## config.mk

```make
export PLATFORM = asap7
export DESIGN_NAME = bin_window_gen
export DESIGN_NICKNAME = d
export VERILOG_FILES = /design/src/rtl/bin_window_gen_pkg.sv /design/src/rtl/bin_line_buf.sv /design/src/rtl/bin_window_gen.sv
export SDC_FILE = /design/constraint.sdc
export NUM_CORES = 1
export LEC_CHECK = 0
export ABC_AREA = 1
export BUFFER_PORTS_ARGS = -buffer_cell BUFx2_ASAP7_75t_R
export CAP_MARGIN = 20
export CORE_ASPECT_RATIO = 0.7
export CORE_MARGIN = 0.5
export CORE_UTILIZATION = 25
export CORNER = TC
export CTS_CLUSTER_SIZE = 25
export DETAILED_ROUTE_END_ITERATION = 10
export HOLD_SLACK_MARGIN = 15.0
export SLEW_MARGIN = 25
export SYNTH_ARGS = -nofsm -noshare
export SYNTH_HDL_FRONTEND = slang
export SYNTH_SLANG_ARGS = --single-unit
```

## constraint.sdc

```tcl
# times in ps, capacitances in fF
create_clock -name clk -period 600 [get_ports clk]
set_input_delay 60 -clock clk [delete_from_list [all_inputs] [get_ports clk]]
set_output_delay 60 -clock clk [all_outputs]
set_load 1 [all_outputs]
```

## src/rtl/bin_window_gen_pkg.sv

```systemverilog
// Shared constants and helpers for the binary sliding-window generator and
// the convolution stage that consumes its recField output.
package bin_window_gen_pkg;

    localparam int KERNEL = 5;
    localparam int IMG_W  = 28;
    localparam int IMG_H  = 28;

    function automatic int clog2(input int value);
        int w;
        w = 1;
        while ((1 << w) < value) w++;
        return w;
    endfunction

    // Bit position of window row r, column c; weight packing must use the same map.
    function automatic int rf_idx(input int r, input int c, input int k);
        return r * k + c;
    endfunction

endpackage

```

## src/rtl/bin_line_buf.sv

```systemverilog
// One-row delay line for 1-bit pixels: output is the pixel accepted `depth`
// enables ago. Synchronous clear so no earlier frame data survives reset.
module bin_line_buf
    import bin_window_gen_pkg::*;
#(
    parameter int depth = IMG_W
) (
    input  logic clk,
    input  logic rst,
    input  logic en,
    input  logic din,
    output logic dout
);

    logic [depth-1:0] sr;

    always_ff @(posedge clk) begin
        if (rst) begin
            sr <= '0;
        end else if (en) begin
            sr <= {sr[depth-2:0], din};
        end
    end

    assign dout = sr[depth-1];

endmodule

```

## src/rtl/bin_window_gen.sv

```systemverilog
// Streaming kernel x kernel window generator over a raster 1-bit pixel stream
// (no padding, stride 1) with a registered valid/ready output stage.
module bin_window_gen
    import bin_window_gen_pkg::*;
#(
    parameter int img_width  = IMG_W,
    parameter int img_height = IMG_H,
    parameter int kernel     = KERNEL
) (
    input  logic                       clk,
    input  logic                       rst,
    input  logic                       pix_in,
    input  logic                       pix_valid,
    input  logic                       pix_sof,
    output logic                       pix_ready,
    output logic [kernel*kernel-1:0]   recField,
    output logic                       win_valid,
    input  logic                       win_ready,
    output logic                       win_last
);

    localparam int CW = clog2(img_width);
    localparam int RW = clog2(img_height);
    localparam int NB = kernel * kernel;

    logic                            accept;
    logic [CW-1:0]                   col;
    logic [CW-1:0]                   cur_col;
    logic [RW-1:0]                   row;
    logic [RW-1:0]                   cur_row;
    logic                            produce;
    logic                            frame_end;
    logic [kernel-2:0]               tap;
    logic [kernel-1:0]               col_in;
    logic [kernel-1:0][kernel-1:0]   win_p0;
    logic [kernel-1:0][kernel-1:0]   win_next;
    logic [NB-1:0]                   rf_next;

    assign pix_ready = !rst && (!win_valid || win_ready);
    assign accept    = pix_valid && pix_ready;

    // The current pixel's raster position; sof overrides the running counters.
    assign cur_col   = pix_sof ? '0 : col;
    assign cur_row   = pix_sof ? '0 : row;
    assign produce   = (cur_row >= RW'(kernel - 1)) && (cur_col >= CW'(kernel - 1));
    assign frame_end = (cur_row == RW'(img_height - 1)) && (cur_col == CW'(img_width - 1));

    always_ff @(posedge clk) begin
        if (rst) begin
            col <= '0;
            row <= '0;
        end else if (accept) begin
            if (cur_col == CW'(img_width - 1)) begin
                col <= '0;
                row <= (cur_row == RW'(img_height - 1)) ? '0 : cur_row + 1'b1;
            end else begin
                col <= cur_col + 1'b1;
                row <= cur_row;
            end
        end
    end

    // Tap i delays the stream by (i+1) rows and feeds window row kernel-2-i.
    for (genvar i = 0; i < kernel - 1; i++) begin : g_lb
        logic lb_in;
        if (i == 0) begin : g_head
            assign lb_in = pix_in;
        end else begin : g_chain
            assign lb_in = tap[i-1];
        end
        bin_line_buf #(.depth(img_width)) u_line_buf (
            .clk  (clk),
            .rst  (rst),
            .en   (accept),
            .din  (lb_in),
            .dout (tap[i])
        );
    end

    always_comb begin
        col_in = '0;
        for (int r = 0; r < kernel - 1; r++) begin
            col_in[r] = tap[kernel-2-r];
        end
        col_in[kernel-1] = pix_in;
    end

    // Shift every window row one column left; the newest column enters at kernel-1.
    always_comb begin
        win_next = win_p0;
        rf_next  = '0;
        for (int r = 0; r < kernel; r++) begin
            for (int c = 0; c < kernel - 1; c++) begin
                win_next[r][c] = win_p0[r][c+1];
            end
            win_next[r][kernel-1] = col_in[r];
        end
        for (int r = 0; r < kernel; r++) begin
            for (int c = 0; c < kernel; c++) begin
                rf_next[rf_idx(r, c, kernel)] = win_next[r][c];
            end
        end
    end

    // ---- stage p0 -> output register ----
    always_ff @(posedge clk) begin
        if (rst) begin
            win_p0    <= '0;
            win_valid <= 1'b0;
            win_last  <= 1'b0;
            recField  <= '0;
        end else begin
            if (accept) begin
                win_p0 <= win_next;
            end
            if (accept && produce) begin
                win_valid <= 1'b1;
                recField  <= rf_next;
                win_last  <= frame_end;
            end else if (win_ready) begin
                win_valid <= 1'b0;
            end
        end
    end

endmodule
```

## asap7_excerpts/config.mk

```make
# From asap7/config.mk (excerpt)
# A value set with ?= is a default, which the design's own settings replace.
export DONT_USE_CELLS          = *x1p*_ASAP7* *xp*_ASAP7*
export DONT_USE_CELLS          += SDF* ICG*
export MIN_ROUTING_LAYER       ?= M2
export MIN_CLK_ROUTING_LAYER   ?= M4
export MAX_ROUTING_LAYER       ?= M7
```

## asap7_excerpts/tech.lef

```lef
# From asap7/lef/asap7_tech_1x_201209.lef (excerpt)
LAYER M2
  TYPE ROUTING ;
  DIRECTION HORIZONTAL ;
  WIDTH 0.018 ;
  PITCH 0.045 0.036 ;
END M2
LAYER M3
  TYPE ROUTING ;
  DIRECTION VERTICAL ;
  PITCH 0.036 ;
  WIDTH 0.018 ;
END M3
LAYER M4
  TYPE ROUTING ;
  DIRECTION HORIZONTAL ;
  PITCH 0.048 ;
  WIDTH 0.024 ;
END M4
LAYER M5
  TYPE ROUTING ;
  DIRECTION VERTICAL ;
  PITCH 0.048 ;
  WIDTH 0.024 ;
END M5
LAYER M6
  TYPE ROUTING ;
  DIRECTION HORIZONTAL ;
  PITCH 0.064 ;
  WIDTH 0.032 ;
END M6
LAYER M7
  TYPE ROUTING ;
  DIRECTION VERTICAL ;
  PITCH 0.064 ;
  WIDTH 0.032 ;
  TYPE ROUTING ;
  DIRECTION VERTICAL ;
END M7
# From asap7/lef/asap7sc7p5t_28_R_1x_220121a.lef (excerpt)
SITE asap7sc7p5t
  CLASS CORE ;
  SIZE 0.054 BY 0.270 ;
END asap7sc7p5t
```

## asap7_excerpts/setRC.tcl

```tcl
# From asap7/setRC.tcl (excerpt)
# kohm/um and fF/um, for estimates until the routed wires are extracted.
set_layer_rc -layer M2 -resistance 4.62311E-02 -capacitance 1.84542E-01
set_layer_rc -layer M3 -resistance 3.63251E-02 -capacitance 1.53955E-01
set_layer_rc -layer M4 -resistance 2.03083E-02 -capacitance 1.89434E-01
set_layer_rc -layer M5 -resistance 1.93005E-02 -capacitance 1.71593E-01
set_layer_rc -layer M6 -resistance 1.18619E-02 -capacitance 1.76146E-01
set_layer_rc -layer M7 -resistance 1.25311E-02 -capacitance 1.47030E-01
set_wire_rc -signal -resistance 3.23151E-02 -capacitance 1.73323E-01
set_wire_rc -clock -resistance 5.13971E-02 -capacitance 1.44549E-01
```

## asap7_excerpts/cells.lib

```liberty
/* Excerpt of the cell library that the flow read, with its values unchanged. Cells: for some kinds
   of gate, the type with the most instances after synthesis of the first run. It also covers part
   of the worst setup path after synthesis of the first run. Delay tables are given for some arcs of
   that path. Where several tables fit an arc's edges, the slowest sets its delay; tables that set
   no delay on this path are left out. The other tables are samples, cut to their first index
   points. All files have the units and conditions of the first. Other cells, attributes and tables
   are omitted. */
/* asap7/lib/NLDM/asap7sc7p5t_AO_RVT_TT_nldm_211120.lib.gz */
library (asap7sc7p5t_AO_RVT_TT_nldm_211120) {
  delay_model : table_lookup;
  capacitive_load_unit (1,ff);
  leakage_power_unit : "1pW";
  time_unit : "1ps";
  voltage_unit : "1V";
  input_threshold_pct_fall : 50;
  input_threshold_pct_rise : 50;
  nom_temperature : 25;
  nom_voltage : 0.7;
  output_threshold_pct_fall : 50;
  output_threshold_pct_rise : 50;
  slew_lower_threshold_pct_fall : 10;
  slew_lower_threshold_pct_rise : 10;
  slew_upper_threshold_pct_fall : 90;
  slew_upper_threshold_pct_rise : 90;
  operating_conditions (PVT_0P7V_25C) {
    process : 1;
    temperature : 25;
    voltage : 0.7;
  }
  lu_table_template (delay_template_7x7_x1) {
    variable_1 : input_net_transition;
    variable_2 : total_output_net_capacitance;
  }
  power_lut_template (power_template_7x7_x1) {
    variable_1 : input_transition_time;
    variable_2 : total_output_net_capacitance;
  }
  cell (AOI21x1_ASAP7_75t_R) {
    area : 0.11664;
    leakage_power () {
      value : 126.959;
    }
    pin (Y) {
      direction : output;
      function : "(!A1 * !B) + (!A2 * !B)";
      timing () {
        related_pin : "B";
        timing_sense : negative_unate;
        timing_type : combinational;
        when : "(A1 * !A2)";
        cell_rise (delay_template_7x7_x1) {
          index_1 ("5, 10, 20, 40, 80, 160, 320");
          index_2 ("0.36, 0.72, 1.44, 2.88, 5.76, 11.52, 23.04");
          values ( \
            "8.80199, 10.2761, 13.1697, 18.8431, 30.0584, 52.3643, 96.8933", \
            "10.3047, 11.7541, 14.7002, 20.4118, 31.6265, 53.9589, 98.4339", \
            "13.0771, 14.8806, 17.9231, 23.5692, 34.8207, 57.2122, 101.641", \
            "16.8376, 19.17, 23.2923, 30.0869, 41.5055, 63.7484, 108.211", \
            "21.7051, 24.8988, 30.3837, 39.5375, 54.1464, 77.5279, 121.396", \
            "28.1571, 32.4026, 39.7459, 52.1511, 71.3536, 102.296, 149.052", \
            "36.7224, 42.3474, 52.0501, 68.4358, 94.4841, 135.466, 197.9" \
          );
        }
      }
      internal_power () {
        related_pin : "B";
        when : "(!A1 * !A2)";
        rise_power (power_template_7x7_x1) {
          index_1 ("5, 10, 20");
          index_2 ("0.36, 0.72, 1.44");
          values ( \
            "0.253657, 0.257604, 0.26242", \
            "0.247912, 0.252821, 0.257262", \
            "0.24765, 0.247589, 0.24913" \
          );
        }
      }
    }
    pin (A1) {
      direction : input;
      capacitance : 1.11252;
      rise_capacitance : 1.09883;
      fall_capacitance : 1.11252;
    }
    pin (A2) {
      direction : input;
      capacitance : 0.963289;
      rise_capacitance : 0.963289;
      fall_capacitance : 0.962465;
    }
    pin (B) {
      direction : input;
      capacitance : 1.13437;
      rise_capacitance : 1.13437;
      fall_capacitance : 1.1324;
    }
  }
}
/* asap7/lib/NLDM/asap7sc7p5t_INVBUF_RVT_TT_nldm_220122.lib.gz */
library (asap7sc7p5t_INVBUF_RVT_TT_nldm_211120) {
  cell (INVx1_ASAP7_75t_R) {
    area : 0.04374;
    leakage_power () {
      value : 51.1588;
    }
    pin (Y) {
      direction : output;
      function : "!A";
    }
    pin (A) {
      direction : input;
      capacitance : 0.619928;
      rise_capacitance : 0.619928;
      fall_capacitance : 0.619647;
    }
  }
}
/* asap7/lib/NLDM/asap7sc7p5t_SEQ_RVT_TT_nldm_220123.lib */
library (asap7sc7p5t_SEQ_RVT_TT_nldm_220123) {
  power_lut_template (passive_power_template_7x1) {
    variable_1 : input_transition_time;
  }
  cell (DFFHQNx1_ASAP7_75t_R) {
    area : 0.2916;
    leakage_power () {
      value : 229.737;
    }
    pin (QN) {
      direction : output;
      function : "IQN";
    }
    pin (CLK) {
      direction : input;
      capacitance : 0.474736;
      rise_capacitance : 0.474467;
      fall_capacitance : 0.474736;
      internal_power () {
        when : "(!D * !QN)";
        fall_power (passive_power_template_7x1) {
          index_1 ("5, 10, 20");
          values ( \
            "0.573837, 0.570405, 0.564506" \
          );
        }
      }
    }
    pin (D) {
      direction : input;
      capacitance : 0.558822;
      rise_capacitance : 0.558822;
      fall_capacitance : 0.555706;
    }
    ff (IQN,IQNN) {
      clocked_on : "CLK";
      next_state : "!D";
    }
  }
}
/* asap7/lib/NLDM/asap7sc7p5t_SIMPLE_RVT_TT_nldm_211120.lib.gz */
library (asap7sc7p5t_SIMPLE_RVT_TT_nldm_211120) {
  lu_table_template (delay_template_7x7_x1) {
    variable_1 : input_net_transition;
    variable_2 : total_output_net_capacitance;
  }
  cell (NOR2x2_ASAP7_75t_R) {
    area : 0.1458;
    pin (Y) {
      direction : output;
      function : "(!A * !B)";
      timing () {
        related_pin : "B";
        timing_sense : negative_unate;
        timing_type : combinational;
        cell_fall (delay_template_7x7_x1) {
          index_1 ("5, 10, 20, 40, 80, 160, 320");
          index_2 ("1.44, 2.88, 5.76, 11.52, 23.04, 46.08, 92.16");
          values ( \
            "7.57852, 10.0167, 14.8267, 24.2517, 43.0262, 80.4816, 155.398", \
            "9.17407, 11.6296, 16.5004, 25.9813, 44.7766, 82.1907, 157.094", \
            "11.8038, 14.945, 20.0166, 29.4381, 48.2054, 85.619, 160.568", \
            "15.4181, 19.7415, 26.3428, 36.6075, 55.2911, 92.6431, 167.442", \
            "20.3562, 26.1443, 35.2838, 48.8873, 69.9344, 107.437, 181.927", \
            "27.1927, 35.0518, 47.4939, 66.1956, 94.2054, 136.107, 210.979", \
            "36.7279, 47.3142, 63.9741, 89.743, 127.333, 184.934, 269.099" \
          );
        }
      }
    }
    pin (A) {
      direction : input;
      capacitance : 1.93079;
      rise_capacitance : 1.86264;
      fall_capacitance : 1.93079;
    }
    pin (B) {
      direction : input;
      capacitance : 2.05083;
      rise_capacitance : 2.05083;
      fall_capacitance : 2.04352;
    }
  }
}
```

---- Cells and area after synthesis of the first run, for the excerpt's cell types ----
cells by type
  library cell                   number  total area (um^2)
  DFFHQNx1                       153     44.615
  AOI21x1                        134     15.630
  INVx1                          59      2.581
  NOR2x2                         2       0.292
  types not in the excerpt (23)  282     27.746
  all cells                      630     90.863

---- Cell delays on the worst setup path before layout of the first run ----
Ideal clock, no wire load.
launch
  path kind ............................... input -> register
  input arrival ........................... 60.0 ps
arcs
  library cell  timing arc  edge in and out  input transition (ps)  fanout  load capacitance (fF)  arc delay (ps)
  BUFx4f        A -> Y      rise -> rise     0.0                    9       5.47                   17.6
  INVx2         A -> Y      rise -> fall     16.1                   2       1.78                   9.4
  OAI21x1       B -> Y      fall -> rise     9.9                    2       2.67                   11.7
  NOR2x2        B -> Y      rise -> fall     34.3                   8       7.49                   27.5
  BUFx6f        A -> Y      fall -> fall     32.7                   10      9.08                   29.6
  BUFx4f        A -> Y      fall -> fall     15.6                   10      5.47                   24.0
  AO21x1        A1 -> Y     fall -> fall     13.9                   1       1.13                   24.2
  AOI21x1       B -> Y      fall -> rise     12.9                   1       0.56                   12.0
at the end point
  data arrival time ....................... 216.0 ps
  required time ........................... 579.1 ps
  setup slack ............................. 363.1 ps

==> impl_metrics.tcl, run 1 <==
set metrics [dict create \
    yosys.area_share.adder_pct 0 \
    synthSimpleGateAreaFrac_pct 5.26 \
    intPower_mw 0.658 \
    postCtsResizedCells 0 \
    fmax_mhz 2660 \
    num_io_pins 34 \
    finClkSkew_ps 8.67 \
    slew_headroom_pct -11.2 \
    grt_pass1_vias 4693 \
    yosys_warnings 1 \
    place_congestion 0.502 \
    die_h_um 17.0 \
    die_area_um2 403 \
    synth-seq-area-share_pct 49.1 \
    port_buffers 33 \
    synthCells 630 \
    ys_ff_latch 153 \
    pwr_density_cell_mw_per_mm2 8240 \
    wl_per_cell_um 1.69 \
    fin_ws_ps 223 \
    syn_area_um2 90.9 \
    p_sw_share_pct 21.6 \
    htreeDepth 4 \
    root_buffer "BUFx8" \
    crit_type "in -> reg" \
    grt_start_max_net_pins 116 \
    min_period_ps 377 \
    path_common_cell "OA21x2" \
    r2r_setup_slack_ps 224 \
    ir_worst_vdd_mv 2.58 \
    core_um2 356 \
    finalHoldViolations 0 \
    grt.total_usage_pct 4.25 \
    drt-total-wl_um 1300 \
    switchingPower_mw 0.181 \
    synth_comb_area_leader "compound AO/OA/AOI/OAI gates" \
    fin_area_um2 102 \
    fp-row-count 58 \
    worstPathRequired_ps 660 \
    violations "slew limit" \
    wl_m4_um 62 \
    startpoint_type "primary input" \
    p_leak_nw 88.4 \
    maxCapViolCount 0 \
    post-route-period-util_pct 62.8 \
    avgViaCountPerCell 6.54 \
    dr.pass1.iters 2 \
    tns_ps 0 \
    initial_core_util_pct 25.5 \
    dr_wl_m3_um 592 \
    cp_num_buf_inv 3 \
    dp_hpwl_um 759 \
    area_growth_pct 12.1 \
    highest_layer "M5" \
    dpl_cell_area_um2 92.1 \
    slowest_delay_ps 63 \
    setup_violations 0 \
    synth_top_area_share_pct 49.1 \
    numClockSinks 153 \
    avgSynthCellArea_um2 0.144 \
    clk_pin_slew_worst_paths_ps 13 \
    drt-m2-wl_um 610 \
    hold_slack_ps 24.4 \
    pre_cts_ws_ps 200 \
    hold_class "in -> reg" \
    clock_path_buffers 2 \
    globalRouteOverflowTotal 0 \
    cts_buffers 17 \
    critPathTopFamily "buffers and inverters" \
    worstMarginPinSlew_ps 356 \
    stdcell_count 769 \
    synth_area_leaders "DFFHQNx1 49%, AOI21x1 17%, AO21x1 10%" \
    drt_iter0_drc 132 \
    num_antenna_cells 0 \
    numPlacedInstances 733 \
    detail-route-antenna-nets 0 \
    combPwrFrac_pct 7.4 \
    drv_slew 58 \
    worst_setup_path_end_kind "flop" \
    status "finished with violations" \
    ys_types 27 \
    synth_xor_area_share_pct 0.883 \
    power_frac_seq_pct 40.2 \
    cts_tree "built" \
    cp.arrival_ps 436 \
    drc_errors 0 \
    final_layout_size_suffix_gt1_share_pct 20.2 \
    worstPathCellList "BUFx3, INVx2, OAI21x1, NOR2x2, BUFx6f, OA21x2, OA21x2" \
    p_clk_share_pct 52.5 \
    rsz0062_at_grt "no" \
    yosysTopAreaCell "DFFHQNx1" \
    clkLatencyLatePin_ps 81 \
    cp_slowest_cell "OA21x2" \
    die_x_um 23.8 \
    fin_nets 646 \
    grt_pass1_wl_um 2180 \
    vias 5029 \
    synth-compound-area-share_pct 35.9 \
    cp_max_fo 115 \
    synthesis.nets 636 \
]
[stage by stage]
step	power [mW]	util [%]
CTS	0.843	28.4
detailed placement	0.406	25.9
global route	0.858	28.6
global placement	0.405	25.9
finish	0.840	28.6
floorplan	0.404	-
[state kept, by name (all words and copies together), names as in the netlist]
signal              count
g_lb.u_line_buf.sr    112
rf_next                 4
win_valid               1
win_last                1
recField               25
col                     5
row                     5
[Yosys cell counts (all sizes together)]
master	count
NAND2	13
AO21	105
AND2	2
AND3	3
OA211	1
AOI21	134
OR3	3
BUF	52
OA21	41
NAND3	1
NOR2	22
XOR2	2
NOR3	2
DFFHQN	153
OAI21	30
INV	62
AND4	1
XNOR2	3
[power groups by stage]
stage / logic (mW) / registers, mW / clock network, mW
after detailed placement: 0.0605 / 0.345 / 0
final: 0.0621 / 0.337 / 0.440
after CTS: 0.0609 / 0.337 / 0.445
after floorplan: 0.0603 / 0.344 / 0
after global placement: 0.0602 / 0.345 / 0
after global routing: 0.0656 / 0.338 / 0.455
[layer usage]
layer,track usage [%],vias to the layer above
M6,0,0
M2,10.3,2739
M7,0,-
M5,1.51,0
M1,-,2128
M4,2.05,50
M3,7.18,112
[cells in the final DEF (no fill, tap or decap)]
master,count
DFFHQNx1,153
AOI21x1,134
AO21x1,105
INVx1,59
OA21x2,41
BUFx2,35
OAI21x1,30
NOR2x1,20
BUFx16f,16
NAND2x1,12
BUFx24,6
BUFx10,6
BUFx3,5
INVx5,3
AND3x1,3
XNOR2x2,3
OR3x1,3
NOR2x2,2
AND2x2,2
XOR2x2,2
BUFx4f,2
BUFx6f,2
INVx2,1
NAND2x2,1
NOR3x2,1
NOR3x1,1
NAND3x2,1
AND4x1,1
INVx3,1
OA211x2,1
BUFx8,1
[worst min-delay path, stage by stage]
cell	delay (ps)
BUFx2	15
BUFx2	20
OAI21x1	12
AOI21x1	9
[worst paths after layout]
path	start	endpoint	depth (start not counted)
setup / recovery	rst	g_lb[2].u_line_buf.sr[1]$_SDFFE_PP0P_	7
hold / removal	pix_in	recField[24]$_SDFFE_PP0P_	4
setup reg to reg	win_valid$_SDFFE_PP0P_	g_lb[0].u_line_buf.sr[23]$_SDFFE_PP0P_	5
hold reg to reg	g_lb[1].u_line_buf.sr[20]$_SDFFE_PP0P_	g_lb[1].u_line_buf.sr[20]$_SDFFE_PP0P_	1
[final cells by class]
| class | count | area, µm² |
|---|---|---|
| clock buffer | 30 | 8.59 |
| clock inverter | 2 | 0.204 |
| fill | 1496 | 254 |
| inverter | 62 | 2.81 |
| multi-input combinational | 363 | 38.2 |
| sequential | 153 | 44.6 |
| tap | 116 | 3.38 |
| timing repair buffer | 43 | 4.08 |
[cells by family (layout without fill, tap and decap cells)]
kind of cell    after synthesis  after routing
flops                       153            153
compound gates              311            311
simple gates                 47             47
buf+inv                     114            137
xor+xnor                      5              5
[repair_timing]
action | in CTS | in global routing
setup endpoints to repair | 0 | 0
endpoints found under the hold margin | 3 | 0
hold buffers | 2 | 0
setup buffers | 0 | 0
Note: power is estimated with default switching activity, not from simulation.
==> run 2, diff against run 1 <==
clock period = 340 ps   (was 600 ps; I/O delays follow)
==> impl_metrics.tcl, run 2 (synthesis results as in run 1) <==
set metrics [dict create \
    clkLatencyLatePin_ps 82 \
    worst_setup_path_end_kind "flop" \
    dr.pass1.iters 2 \
    rsz0062_at_grt "no" \
    drv_slew 0 \
    numClockSinks 153 \
    grt_pass1_vias 4813 \
    hold_slack_ps 19.9 \
    hold_class "in -> reg" \
    min_period_ps 308 \
    cts_setup_buffers 0 \
    slew_headroom_pct 36.2 \
    final_layout_size_suffix_gt1_share_pct 20.7 \
    fin_area_um2 101 \
    setup_violations 0 \
    worstPathRequired_ps 400 \
    cp_slowest_cell "DFFHQNx1" \
    reg.largest.list "g_lb.u_line_buf.sr x112, recField x25" \
    finClkSkew_ps 10.5 \
    area_growth_pct 11.1 \
    maxCapViolCount 0 \
    port_buffers 33 \
    place_congestion 0.505 \
    die_area_um2 403 \
    vias 5062 \
    top_register "g_lb.u_line_buf.sr" \
    p_leak_nw 86.6 \
    startpoint_type "flop" \
    drt_iter0_drc 127 \
    dp_hpwl_um 797 \
    stdcell_count 773 \
    dpl_cell_area_um2 92.8 \
    die_h_um 17.0 \
    root_buffer "BUFx8" \
    post-route-period-util_pct 90.6 \
    seqCellArea_um2 44.6 \
    initial_core_util_pct 25.5 \
    drt-total-wl_um 1300 \
    cts_buffers 17 \
    num_antenna_cells 0 \
    clock_path_buffers 2 \
    ir_worst_vdd_mv 5.33 \
    core_um2 356 \
    crit_type "reg -> reg" \
    numPlacedInstances 737 \
    worstMarginPinSlew_ps 204 \
    critPathTopFamily "compound AO/OA/AOI/OAI gates" \
    drc_errors 0 \
    nFillCells 1489 \
    layout_common_cells "153 x DFFHQNx1, 134 x AOI21x1, 105 x AO21x1" \
    cp_max_fo 119 \
    globalRouteOverflowTotal 0 \
    cts_tree "built" \
    die_x_um 23.8 \
    cp.arrival_ps 368 \
    hold_buffers 5 \
    fin_ws_ps 32.0 \
    fp-row-count 58 \
    pwr_density_cell_mw_per_mm2 13900 \
    grt_start_max_net_pins 120 \
    final_common_cell "DFFHQNx1" \
    wl_per_cell_um 1.68 \
    htreeDepth 4 \
    postCtsResizedCells 0 \
    finalHoldViolations 0 \
    clk_pin_slew_worst_paths_ps 13 \
    pre_cts_ws_ps 64.0 \
    worstPathCellList "OAI21x1, NOR2x2, BUFx10, AO21x1, AOI21x1" \
    grt_pass1_wl_um 2210 \
    detail-route-antenna-nets 0 \
    num_io_pins 34 \
    tns_ps 0 \
    largest_reg_flops 112 \
    fin_nets 651 \
    multi_input_area_um2 38.2 \
    cp_num_buf_inv 1 \
    avgViaCountPerCell 6.55 \
    fmax_mhz 3250 \
    status "completed" \
    grt.total_usage_pct 4.23 \
    slowest_delay_ps 60 \
]
==> run 2: per-layer routing <==
| layer | routed length [µm] | track usage (%) | up-vias |
|---|---|---|---|
| M1 | - | - | 2137 |
| M2 | 630 | 10.7 | 2763 |
| M3 | 581 | 7.10 | 120 |
| M4 | 57 | 1.67 | 42 |
| M5 | 33 | 1.45 | 0 |
| M6 | 0 | 0 | 0 |
| M7 | 0 | 0 | - |
==> run 2: worst min-delay path, stage by stage <==
cell and delay, ps:
BUFx2 13, BUFx2 18, BUFx2 18, OA21x2 19
NOR2x1 8
==> run 2: worst paths after layout <==
kind	start	end	slack [ps]	cells past startpoint
min	win_ready	win_valid$_SDFFE_PP0P_	20	5
min reg2reg	g_lb[0].u_line_buf.sr[4]$_SDFFE_PP0P_	g_lb[0].u_line_buf.sr[4]$_SDFFE_PP0P_	52	1
max reg2reg	win_valid$_SDFFE_PP0P_	g_lb[0].u_line_buf.sr[27]$_SDFFE_PP0P_	32	5
max	win_valid$_SDFFE_PP0P_	g_lb[0].u_line_buf.sr[27]$_SDFFE_PP0P_	32	5
==> run 2: cell type report <==
type	count	area share, %
flip-flops and latches	153	44.2
inverters	62	2.79
well taps	116	3.35
clock buffers	27	7.26
repair buffers	48	4.14
clock inverters	4	0.448
multi-input cells	363	37.8
==> run 2: report_power, final <==
part	total (mW)	internal [mW]	switching [mW]
Sequential	0.595	0.574	0.0212
Combinational	0.108	0.0469	0.0615
Clock	0.698	0.460	0.238
==> run 2: stage by stage <==
stage / power (mW) / utilization (%)
global placement: 0.716 / 26.1
finish: 1.40 / 28.4
global route: 1.43 / 28.4
CTS: 1.41 / 28.4
floorplan: 0.713 / -
detailed placement: 0.717 / 26.1
==> run 3, diff against run 2 <==
CORE_UTILIZATION = 40   (was 25)
clock period = 363 ps   (was 340 ps; I/O delays follow)
==> impl_metrics.tcl, run 3 (synthesis results as in run 1) <==
set metrics [dict create \
    area_growth_pct 8.41 \
    grt_pass1_vias 5060 \
    critPathTopFamily "compound AO/OA/AOI/OAI gates" \
    hp-start "rst" \
    grt_util_m4_pct 2.24 \
    p_clk_share_pct 45.0 \
    fp-row-count 46 \
    globalRouteOverflowTotal 0 \
    finalHoldViolations 0 \
    dpl_cell_area_um2 91.8 \
    clk_pin_slew_worst_paths_ps 16 \
    layout_common_cells "153 x DFFHQNx1, 134 x AOI21x1, 105 x AO21x1" \
    hold_class "in -> reg" \
    post-route-period-util_pct 80.1 \
    grt_use_m2_pct 14.8 \
    p_leak_nw 83.5 \
    die_h_um 13.6 \
    worstPathCellList "OAI21x1, NOR2x2, BUFx6f, AO21x1, AOI21x1" \
    switchingPower_mw 0.271 \
    ir_worst_vdd_mv 3.60 \
    cp_slowest_cell "DFFHQNx1" \
    p_sw_share_pct 22.7 \
    drt_iter0_drc 197 \
    grt.total_usage_pct 6.47 \
    clock_path_buffers 2 \
    worst_setup_path_end_kind "flop" \
    status "completed" \
    seqCellArea_um2 44.6 \
    cp_max_fo 97 \
    fin_nets 650 \
    fmax_mhz 3440 \
    die_x_um 19.0 \
    top_register "g_lb.u_line_buf.sr" \
    finClkSkew_ps 4.81 \
    dr.pass1.iters 3 \
    multi_input_area_um2 38.2 \
    reg.largest.list "g_lb.u_line_buf.sr x112, recField x25" \
    power_frac_seq_pct 46.5 \
    detail-route-antenna-nets 0 \
    root_buffer "BUFx4" \
    hold_path_depth 3 \
    num_antenna_cells 0 \
    r2r-start "win_valid$_SDFFE_PP0P_" \
    initial_core_util_pct 40.8 \
    cp_num_buf_inv 1 \
    min_period_ps 291 \
    grtUsagem3_pct 12.5 \
    r2r_cells 5 \
    cts_tree "built" \
    drt-total-wl_um 1250 \
    core_um2 223 \
    nFillCells 1008 \
    top_usage_layer "M2" \
    slew_headroom_pct 37.4 \
    tns_ps 0 \
    num_io_pins 34 \
    holdPathEnd "row[1]$_SDFFE_PP0P_" \
    clkLatencyLatePin_ps 84 \
    vias 5066 \
    startpoint_type "flop" \
    cts_buffers 17 \
    r2r_setup_slack_ps 72 \
    crit_type "reg -> reg" \
    wl_per_cell_um 1.68 \
    fin_area_um2 98.5 \
    place_congestion 0.500 \
    port_buffers 33 \
    largest_reg_flops 112 \
    avgViaCountPerCell 6.77 \
    worstPathRequired_ps 429 \
    maxCapViolCount 0 \
    dp_hpwl_um 767 \
    final_layout_size_suffix_gt1_share_pct 20.6 \
    drc_errors 0 \
    intPower_mw 0.923 \
    grt_start_max_net_pins 108 \
    combPwrFrac_pct 8.5 \
    r2r_end "g_lb[1].u_line_buf.sr[22]$_SDFFE_PP0P_" \
    setup_violations 0 \
    numClockSinks 153 \
    htreeDepth 4 \
    drv_slew 0 \
    rsz0062_at_grt "no" \
    cp.arrival_ps 357 \
    die_area_um2 259 \
    slowest_delay_ps 60 \
    pwr_density_cell_mw_per_mm2 12100 \
    final_common_cell "DFFHQNx1" \
    grt_pass1_wl_um 2210 \
    final_util_pct 44.2 \
    worstMarginPinSlew_ps 200 \
]
==> run 3: worst max-delay path by stage <==
| stage | from | end | slack [ps] | cells after the start |
|---|---|---|---|---|
| floorplan | col[2]$_SDFFE_PP0P_ | recField[17]$_SDFFE_PP0P_ | 128 | 7 |
| global placement | pix_sof | recField[14]$_SDFFE_PP0P_ | 81 | 8 |
| detailed placement | pix_sof | recField[13]$_SDFFE_PP0P_ | 76 | 8 |
| CTS | col[2]$_SDFFE_PP0P_ | win_valid$_SDFFE_PP0P_ | 84 | 8 |
| global route | col[2]$_SDFFE_PP0P_ | recField[24]$_SDFFE_PP0P_ | 73 | 8 |
| finish | win_valid$_SDFFE_PP0P_ | g_lb[1].u_line_buf.sr[22]$_SDFFE_PP0P_ | 72 | 5 |
==> run 3: per-layer routing <==
metal	part of all wire, %	up-vias	wire length (µm)
M6	0	0	0
M1	-	2135	-
M5	2.1	0	26
M7	0	-	0
M4	4.0	43	50
M3	48	110	608
M2	45	2778	569
==> run 3: final cells by class <==
cell class / count / area share, %
tap: 92 / 2.72
clock inverter: 4 / 0.400
inverter: 62 / 2.86
multi-input combinational: 363 / 38.8
clock buffer: 27 / 5.94
sequential: 153 / 45.3
timing repair buffer: 47 / 4.01
==> run 3: per-stage QoR <==
stage / total power [mW] / hold slack, ps / worst slack, ps / instances
6_report: 1.19 / 16.7 / 72.1 / 748
5_1_grt: 1.22 / 17.2 / 73.2 / 748
4_1_cts: 1.20 / 17.9 / 84.2 / 748
3_5_place_dp: 0.671 / 52.0 / 76.1 / 711
3_3_place_gp: 0.670 / 51.5 / 81.5 / 711
2_1_floorplan: 0.668 / 43.4 / 128 / 630
==> run 3: power by group through the flow <==
stage | clock network [mW] | logic, mW | registers (mW)
4_1_cts | 0.546 | 0.102 | 0.555
3_3_place_gp | 0 | 0.0994 | 0.570
2_1_floorplan | 0 | 0.0996 | 0.568
5_1_grt | 0.561 | 0.107 | 0.556
6_report | 0.537 | 0.102 | 0.555
3_5_place_dp | 0 | 0.101 | 0.571
==> run 3: timing repair <==
| item | 4_1_cts | 5_1_grt |
|---|---|---|
| endpoints found under the hold margin | 3 | 0 |
| hold buffers | 6 | 0 |
| setup buffers | 0 | 0 |
| gates resized for setup | 0 | 0 |
==> run 3: worst register-to-register path, stage by stage, from the launching register on <==
cell      delay, ps
DFFHQNx1         60
OAI21x1          28
NOR2x2           27
BUFx6f           36
AO21x1          108
AOI21x1          15
